$ cat src/rtl/lsu_pkg.sv
// Shared definitions for the load/store unit: RV32I width codes, FSM states
// and the access-legality helpers used at request decode.
package lsu_pkg;

   localparam logic [2:0] F3_B  = 3'b000;
   localparam logic [2:0] F3_H  = 3'b001;
   localparam logic [2:0] F3_W  = 3'b010;
   localparam logic [2:0] F3_BU = 3'b100;
   localparam logic [2:0] F3_HU = 3'b101;

   typedef enum logic [1:0] {
      IDLE = 2'd0,
      RD   = 2'd1,
      WR   = 2'd2,
      RESP = 2'd3
   } lsu_state_e;

   function automatic logic is_misaligned(input logic [2:0] funct3, input logic [1:0] off);
      case (funct3)
         F3_H, F3_HU: return off[0];
         F3_W:        return off != 2'b00;
         default:     return 1'b0;
      endcase
   endfunction

   // Unsigned widths only make sense for loads.
   function automatic logic is_illegal(input logic [2:0] funct3, input logic we);
      case (funct3)
         F3_B, F3_H, F3_W: return 1'b0;
         F3_BU, F3_HU:     return we;
         default:          return 1'b1;
      endcase
   endfunction

endpackage

$ cat src/rtl/lsu_lane_align.sv
// Little-endian lane handling: merges store data into a memory word and
// extracts/extends load data from a memory word.
module lsu_lane_align
   import lsu_pkg::*;
(
   input  logic [31:0] word,
   input  logic [31:0] wdata,
   input  logic [1:0]  offset,
   input  logic [2:0]  funct3,
   output logic [31:0] merged,
   output logic [31:0] extended
);

   logic [7:0]  byte_sel;
   logic [15:0] half_sel;

   always_comb begin
      byte_sel = word[{offset, 3'b000} +: 8];
      half_sel = offset[1] ? word[31:16] : word[15:0];
      extended = '0;
      case (funct3)
         F3_B:    extended = {{24{byte_sel[7]}}, byte_sel};
         F3_BU:   extended = {24'd0, byte_sel};
         F3_H:    extended = {{16{half_sel[15]}}, half_sel};
         F3_HU:   extended = {16'd0, half_sel};
         F3_W:    extended = word;
         default: extended = '0;
      endcase
   end

   // Each lane independently picks the old byte or the matching store byte.
   genvar gi;
   generate
      for (gi = 0; gi < 4; gi++) begin : g_lane
         localparam logic [1:0] LANE = 2'(gi);
         logic [7:0] lane_byte;

         always_comb begin
            lane_byte = word[8*gi +: 8];
            if (funct3 == F3_B && offset == LANE)
               lane_byte = wdata[7:0];
            else if (funct3 == F3_H && offset[1] == LANE[1])
               lane_byte = wdata[8*(gi%2) +: 8];
            else if (funct3 == F3_W)
               lane_byte = wdata[8*gi +: 8];
         end

         assign merged[8*gi +: 8] = lane_byte;
      end
   endgenerate

endmodule

$ cat src/rtl/load_store_unit.sv
// Memory-access stage in front of a word-only data memory: sub-word stores
// become read-modify-write, loads are extracted and extended.
module load_store_unit
   import lsu_pkg::*;
#(
   parameter int ADDR_W = 9,
   parameter int DATA_W = 32
) (
   input  logic              clk,
   input  logic              reset,
   input  logic              req_valid,
   output logic              req_ready,
   input  logic              req_we,
   input  logic [2:0]        req_funct3,
   input  logic [ADDR_W-1:0] req_addr,
   input  logic [DATA_W-1:0] req_wdata,
   output logic              resp_valid,
   output logic [DATA_W-1:0] resp_rdata,
   output logic              resp_err,
   output logic              mem_read,
   output logic              mem_write,
   output logic [ADDR_W-1:0] mem_addr,
   output logic [DATA_W-1:0] mem_wdata,
   input  logic [DATA_W-1:0] mem_rdata
);

   lsu_state_e        state_reg, state_next;
   logic [2:0]        funct3_reg;
   logic              we_reg;
   logic              err_reg;
   logic [1:0]        off_reg;
   logic [DATA_W-1:0] wdata_reg;
   logic [DATA_W-1:0] mem_wdata_reg;
   logic [DATA_W-1:0] load_data_reg;
   logic [ADDR_W-1:0] mem_addr_reg;

   logic              accept;
   logic              req_err;
   logic [DATA_W-1:0] merged_word;
   logic [DATA_W-1:0] extended_word;

   assign accept  = req_valid && (state_reg == IDLE);
   assign req_err = is_illegal(req_funct3, req_we) || is_misaligned(req_funct3, req_addr[1:0]);

   lsu_lane_align u_lane_align (
      .word     (mem_rdata),
      .wdata    (wdata_reg),
      .offset   (off_reg),
      .funct3   (funct3_reg),
      .merged   (merged_word),
      .extended (extended_word)
   );

   always_comb begin
      state_next = state_reg;
      req_ready  = 1'b0;
      mem_read   = 1'b0;
      mem_write  = 1'b0;
      resp_valid = 1'b0;
      case (state_reg)
         IDLE: begin
            req_ready = 1'b1;
            if (req_valid) begin
               if (req_err)
                  state_next = RESP;
               else if (req_we && req_funct3 == F3_W)
                  state_next = WR;
               else
                  state_next = RD;
            end
         end
         RD: begin
            mem_read   = 1'b1;
            state_next = we_reg ? WR : RESP;
         end
         WR: begin
            mem_write  = 1'b1;
            state_next = RESP;
         end
         RESP: begin
            resp_valid = 1'b1;
            state_next = IDLE;
         end
         default: state_next = IDLE;
      endcase
   end

   assign resp_err   = resp_valid && err_reg;
   assign resp_rdata = (resp_valid && !we_reg && !err_reg) ? load_data_reg : '0;
   assign mem_addr   = mem_addr_reg;
   assign mem_wdata  = mem_wdata_reg;

   always_ff @(posedge clk) begin
      if (reset) begin
         state_reg     <= IDLE;
         funct3_reg    <= '0;
         we_reg        <= 1'b0;
         err_reg       <= 1'b0;
         off_reg       <= '0;
         wdata_reg     <= '0;
         mem_wdata_reg <= '0;
         load_data_reg <= '0;
         mem_addr_reg  <= '0;
      end else begin
         state_reg <= state_next;
         if (accept) begin
            funct3_reg   <= req_funct3;
            we_reg       <= req_we;
            err_reg      <= req_err;
            off_reg      <= req_addr[1:0];
            wdata_reg    <= req_wdata;
            mem_addr_reg <= {req_addr[ADDR_W-1:2], 2'b00};
            if (req_we && req_funct3 == F3_W && !req_err)
               mem_wdata_reg <= req_wdata;
         end
         // The read word is consumed here: extended for loads, merged for RMW stores.
         if (state_reg == RD) begin
            load_data_reg <= extended_word;
            if (we_reg)
               mem_wdata_reg <= merged_word;
         end
      end
   end

endmodule

$ cat config.mk
export PLATFORM = asap7
export DESIGN_NAME = load_store_unit
export DESIGN_NICKNAME = d
export VERILOG_FILES = /design/src/rtl/lsu_pkg.sv /design/src/rtl/lsu_lane_align.sv /design/src/rtl/load_store_unit.sv
export SDC_FILE = /design/constraint.sdc
export NUM_CORES = 1
export LEC_CHECK = 0
export BUFFER_PORTS_ARGS = -buffer_cell BUFx4_ASAP7_75t_R
export CAP_MARGIN = 40
export CORE_UTILIZATION = 55
export CORNER = BC
export DETAILED_ROUTE_END_ITERATION = 8
export GPL_ROUTABILITY_DRIVEN = 0
export HOLD_SLACK_MARGIN = 3.0
export PLACE_DENSITY = 0.83
export SLEW_MARGIN = 20
export SYNTH_ARGS = -nofsm -noshare
export SYNTH_HDL_FRONTEND = slang
export SYNTH_HIERARCHICAL = 1
export SYNTH_MINIMUM_KEEP_SIZE = 0
export SYNTH_SLANG_ARGS = --single-unit
$ cat constraint.sdc
# times in ps, capacitances in fF
create_clock -name clk -period 470 [get_ports clk]
set_input_delay 94 -clock clk [delete_from_list [all_inputs] [get_ports clk]]
set_output_delay 94 -clock clk [all_outputs]
set_load 0.5 [all_outputs]
==> out/qor.txt, run 1 <==
first-pass GRT wire length = 3.61 mm
Data required, critical path = 376 ps
Worst-Skew Late Latency = 52 ps
Clk Tree Root Cell = BUFx4
Rel. slew slack = 53.3%
post-route antenna net violation count = 0
Final Hold Fails = 0
core area = 178 um2
final period utilization = 77.9%
Detailed Routing Iterations Pass 1 = 4
CP max FO = 32
IO Count = 158
total number of vias = 7932
drt drc = 0
antenna cells = 0
leading area contributor after synthesis = DFFHQNx1
Gate Count Post-Synth = 823
Iter 0 DRT Violations = 290
Core Rows = 49
CTS H-Tree Depth = 3
Sw Pwr = 0.000359 W
Util after Layout = 65.4%
Total Power = 0.00112 W
final WL = 2.34 mm
Worst-Margin Slew = 149 ps
Largest stage delay, worst path = 92 ps
Clk pwr share = 21.8%
pwr dens = 9600 nW/um2
M4 wire len = 309 um
Tmin final = 366 ps
crit end category = primary output
mean area per synthesized cell = 0.121 um2
fillers = 954
WL M2 = 843 um
RSZ-0062 raised after global routing = false
total gr overflow = 0
vias in the first global route = 7179
hpwl dp = 1.76 mm
register area share after synthesis = 32.7%
fmax = 2730 MHz
Worst Hold Path EP = mem_wdata[17]
outcome = complete, no violations
Reg clk slew, reported paths = 24 ps
Non-Filler Cell Area, Final = 116 um2
share of layout cells above drive strength 1 = 45.2%
post-synth top area share = 32.7%
Die Width = 15.5 um
switch share = 32.1%
Initial Util = 56.2%
yosys warns = 33
Area contributors post-synth = DFFHQNx1 33%, OA211x2 9.2%, AO21x1 5.2%
die height = 15.5 um
GRT Util Overall = 11.6%
R2R Path Start = off_reg[1]
pin count of the biggest net entering global routing = 71
min-delay worst type = reg -> reg
worst reg2reg path depth = 9
CTS tree = done
internal power = 0.000759 W
crit path launch type = register
Hold Path Cell Cnt = 1
worst hold path startpoint = mem_wdata[17]
placed inst area = 114 um2
Buffers on Ports = 155
class of the most critical setup path = reg -> out
static leakage = 76.3 nW
Area Overhead vs Synth = 16.4%
final number of setup-violating endpoints = 0
Netlist cell types = 36
# Max-Cap Violations = 0
routed wl M3 = 1.07 mm
clock buffer depth = 2
CP arrival = 272 ps
number of synthesized register bits = 112
critical path cell sequence = OR4x1 > BUFx3 > NOR2x1 > BUFx4
final max-slew violation count = 0
Avg Vias per Cell = 7.69
Setup Skew = 3.89 ps
Peak VDD IR = 3540 uV
Final Net Count = 1009
routed len/inst = 2.27 um
Num CTS Buffers = 9
Setup Buffers After CTS = 0
die area = 240 um2
Reg power frac = 40.9%
Gate power share = 37.3%
Max stage delay cell, worst path = DFFHQNx1
# hold bufs at CTS = 0
Synth Cell Area = 100 um2
TNS Setup = 0 ps
post_cts resized = 0
clock sinks = 112
worst flop-to-flop path endpoint = mem_wdata[31]
Worst R2R Setup Slack = 149 ps
-- logic make-up after synthesis --
family | synth area share, %
buf+inv | 9.97
compound gates | 33.6
other cells | 0.0437
simple gates | 23.7
flops | 32.7
-- power by group through the flow --
stage / sequential [W] / clock [W] / combinational [W]
after floorplan: 0.000464 / 0 / 0.000346
after global placement: 0.000471 / 0 / 0.000409
after detailed placement: 0.000472 / 0 / 0.000411
after CTS: 0.000457 / 0.000244 / 0.000413
after global routing: 0.000459 / 0.000253 / 0.000432
final: 0.000457 / 0.000244 / 0.000417
-- area by class of cell --
type / instances / area [um2] / share of cell area [%]
Multi-Input combinational cell: 548 / 57.4 / 49.3
Sequential cell: 112 / 32.7 / 28.1
Timing Repair Buffer: 164 / 16.8 / 14.5
Inverter: 92 / 4.04 / 3.47
Tap cell: 98 / 2.86 / 2.46
Clock buffer: 13 / 1.98 / 1.70
Clock inverter: 3 / 0.510 / 0.439
Tie cell: 2 / 0.0875 / 0.0752
-- cells in the mapped netlist --
cell type,n
AOI211x1,13
BUFx4f,1
AOI21x1,34
BUFx3,1
NOR2x1,39
OR2x2,44
NAND2x2,1
AO21x1,60
NAND3x2,1
BUFx6f,8
OR3x1,25
INVx2,1
AND2x4,1
BUFx12f,1
DFFHQNx1,112
AND5x2,1
AND3x1,29
OA21x2,36
OR4x1,3
OA22x2,16
AOI221x1,1
OA211x2,79
AO32x1,9
AO22x1,7
AO221x1,11
OAI21x1,2
NAND2x1,43
AO211x2,1
OR2x6,1
AND2x2,58
OR5x2,1
BUFx2,59
INVx1,91
TIELOx1,1
AOI22x1,18
AND4x1,14
-- worst max-delay path by stage --
stage	endpoint	slack (ps)	from
finish	resp_rdata[15]	104	state_reg[1]
global route	resp_rdata[9]	93	state_reg[1]
CTS	resp_rdata[3]	107	state_reg[1]
detailed placement	mem_wdata[31]	163	off_reg[1]
global placement	mem_wdata[2]	166	state_reg[1]
floorplan	load_data_reg[18]	226	mem_rdata[31]
-- cells in the final DEF (no fill, tap or decap), drive strengths merged --
master / Yosys / final
NAND2: 44 / 44
AOI21: 34 / 34
OA211: 79 / 79
OR2: 45 / 45
AND4: 14 / 14
DFFHQN: 112 / 112
INV: 92 / 94
AOI221: 1 / 1
OR4: 3 / 3
AO21: 60 / 60
AO22: 7 / 7
NOR2: 39 / 39
NAND3: 1 / 1
OA21: 36 / 36
AND5: 1 / 1
BUF: 70 / 177
AOI22: 18 / 18
OR5: 1 / 1
OA22: 16 / 16
OR3: 25 / 25
AND2: 59 / 59
OAI21: 2 / 2
AO32: 9 / 9
TIELO: 1 / 2
AO211: 1 / 1
AO221: 11 / 11
AOI211: 13 / 13
CKINVDC: 0 / 1
AND3: 29 / 29
-- worst max-delay path: cells and delay by family, from the launching register on --
kind                   cells  cell delay [ps]
AND/OR/NAND/NOR            2               56
buffers and inverters      2               55
flip-flops                 1               92
-- layer usage --
| layer | share of wire (%) | track usage [%] | vias to the layer above |
|---|---|---|---|
| M1 | - | - | 3076 |
| M2 | 36 | 27.2 | 4086 |
| M3 | 46 | 21.7 | 660 |
| M4 | 13 | 3.81 | 110 |
| M5 | 4.9 | 4.37 | 0 |
| M6 | 0 | 0 | 0 |
| M7 | 0 | 0 | - |
-- metrics by stage --
| stage | worst slack [ps] | hold slack [ps] | std cells |
|---|---|---|---|
| after floorplan | 226 | 35.1 | 824 |
| after global placement | 166 | 36.3 | 1015 |
| after detailed placement | 163 | 36.6 | 1016 |
| after CTS | 107 | 37.2 | 1032 |
| after global routing | 93.4 | 39.5 | 1032 |
| final | 104 | 36.9 | 1032 |
Note: power is estimated with default switching activity, not from simulation.
==> run 2: changes to the inputs <==
==> constraint.sdc (replaced) <==
# times in ps, capacitances in fF
create_clock -name clk -period 355 [get_ports clk]
set_input_delay 71 -clock clk [delete_from_list [all_inputs] [get_ports clk]]
set_output_delay 71 -clock clk [all_outputs]
set_load 0.5 [all_outputs]
==> out/qor.txt, run 2 (synthesis gave the netlist of run 1 again) <==
die area = 240 um2
core area = 178 um2
Total Power = 0.00140 W
post-route antenna net violation count = 0
crit path launch type = register
final WL = 2.39 mm
Buffers on Ports = 155
static leakage = 76.0 nW
routed len/inst = 2.31 um
Num CTS Buffers = 9
clock sinks = 112
Core Rows = 49
crit end category = primary output
Sw Pwr = 0.000465 W
share of layout cells above drive strength 1 = 45.4%
hpwl dp = 1.78 mm
Reg clk slew, reported paths = 23 ps
RSZ-0062 raised after global routing = false
GRT Util Overall = 11.9%
fillers = 907
Initial Util = 56.2%
# Max-Cap Violations = 0
Tmin final = 325 ps
Setup Buffers After CTS = 0
Area Overhead vs Synth = 15.8%
Reg power frac = 43.0%
Final Net Count = 1014
CTS H-Tree Depth = 3
Avg Vias per Cell = 7.87
Clk pwr share = 17.3%
total gr overflow = 0
placed inst area = 114 um2
IO Count = 158
Data required, critical path = 284 ps
Peak VDD IR = 4500 uV
drt drc = 0
switch share = 33.1%
antenna cells = 0
CP arrival = 254 ps
DP Cell Count = 1021
CP max FO = 32
total number of vias = 8158
commonest non-fill, non-tap cell in the layout = BUFx4
commonest non-fill, non-tap cells in the layout = 164 x BUFx4, 112 x DFFHQNx1, 91 x INVx1
fmax = 3080 MHz
pwr dens = 12100 nW/um2
CTS tree = done
internal power = 0.000938 W
Worst-Margin Slew = 126 ps
Worst-Skew Late Latency = 50 ps
Final Hold Fails = 0
vias in the first global route = 7175
final number of setup-violating endpoints = 0
outcome = complete, no violations
final period utilization = 91.5%
Gate power share = 39.7%
Util after Layout = 65.1%
post_cts resized = 0
Die Width = 15.5 um
Setup Skew = 3.95 ps
Clk Tree Root Cell = BUFx4
TNS Setup = 0 ps
die height = 15.5 um
clock buffer depth = 2
min-delay worst type = reg -> reg
Detailed Routing Iterations Pass 1 = 4
class of the most critical setup path = reg -> out
first-pass GRT wire length = 3.72 mm
Non-Filler Cell Area, Final = 116 um2
# hold bufs at CTS = 0
Finished Layout Cells = 1036
Iter 0 DRT Violations = 350
Rel. slew slack = 60.6%
final max-slew violation count = 0
pin count of the biggest net entering global routing = 81
==> run 2: cell count changes in the layout (fill, tap and decap cells not counted), sizes merged <==
cell / previous run / this run
BUF: 177 / 182
CKINVDC: 1 / 0
==> run 2: worst paths after layout <==
path | startpoint | endpoint | slack [ps] | cells after the start
max | we_reg | resp_rdata[4] | 30 | 5
min | mem_wdata[17] | mem_wdata[17] | 37 | 1
max reg2reg | off_reg[1] | mem_wdata[31] | 70 | 10
min reg2reg | mem_wdata[17] | mem_wdata[17] | 37 | 1
==> run 2: layout make-up <==
type / count / area (um2) / area share (%)
Tie cell: 2 / 0.0875 / 0.0755
Sequential cell: 112 / 32.7 / 28.2
Tap cell: 98 / 2.86 / 2.47
Clock buffer: 13 / 1.30 / 1.12
Timing Repair Buffer: 169 / 17.3 / 15.0
Inverter: 92 / 4.04 / 3.49
Multi-Input combinational cell: 548 / 57.4 / 49.5
Clock inverter: 2 / 0.175 / 0.151
==> run 2: per-layer routing <==
metal  GRT usage [%]  share of wire [%]  wire [um]  vias to the layer above
M2              28.8                 37        888                     4251
M5              4.08                4.6        110                        0
M4              3.17                 13        302                      104
M3              22.3                 46       1090                      718
M7                 0                  0          0                        -
M6                 0                  0          0                        0
M1                 -                  -          -                     3085
==> run 2: power by group through the flow <==
stage / clock network (W) / registers, W / logic [W]
after global routing: 0.000254 / 0.000607 / 0.000577
after CTS: 0.000241 / 0.000603 / 0.000552
final: 0.000242 / 0.000603 / 0.000557
after detailed placement: 0 / 0.000623 / 0.000550
after global placement: 0 / 0.000622 / 0.000546
after floorplan: 0 / 0.000614 / 0.000458
==> run 2: metrics by stage <==
stage | worst slack (ps) | hold slack, ps
final | 30.3 | 36.9
after global routing | 21.5 | 37.1
after CTS | 32.1 | 37.1
after detailed placement | 83.8 | 36.7
after global placement | 88.1 | 36.2
after floorplan | 126 | 35.1
==> run 2: worst max-delay path: stages (launching register included) <==
cell and delay, ps:
DFFHQNx1 44, INVx1 36, OR4x1 36, BUFx3 32
NOR2x1 15, BUFx4 21
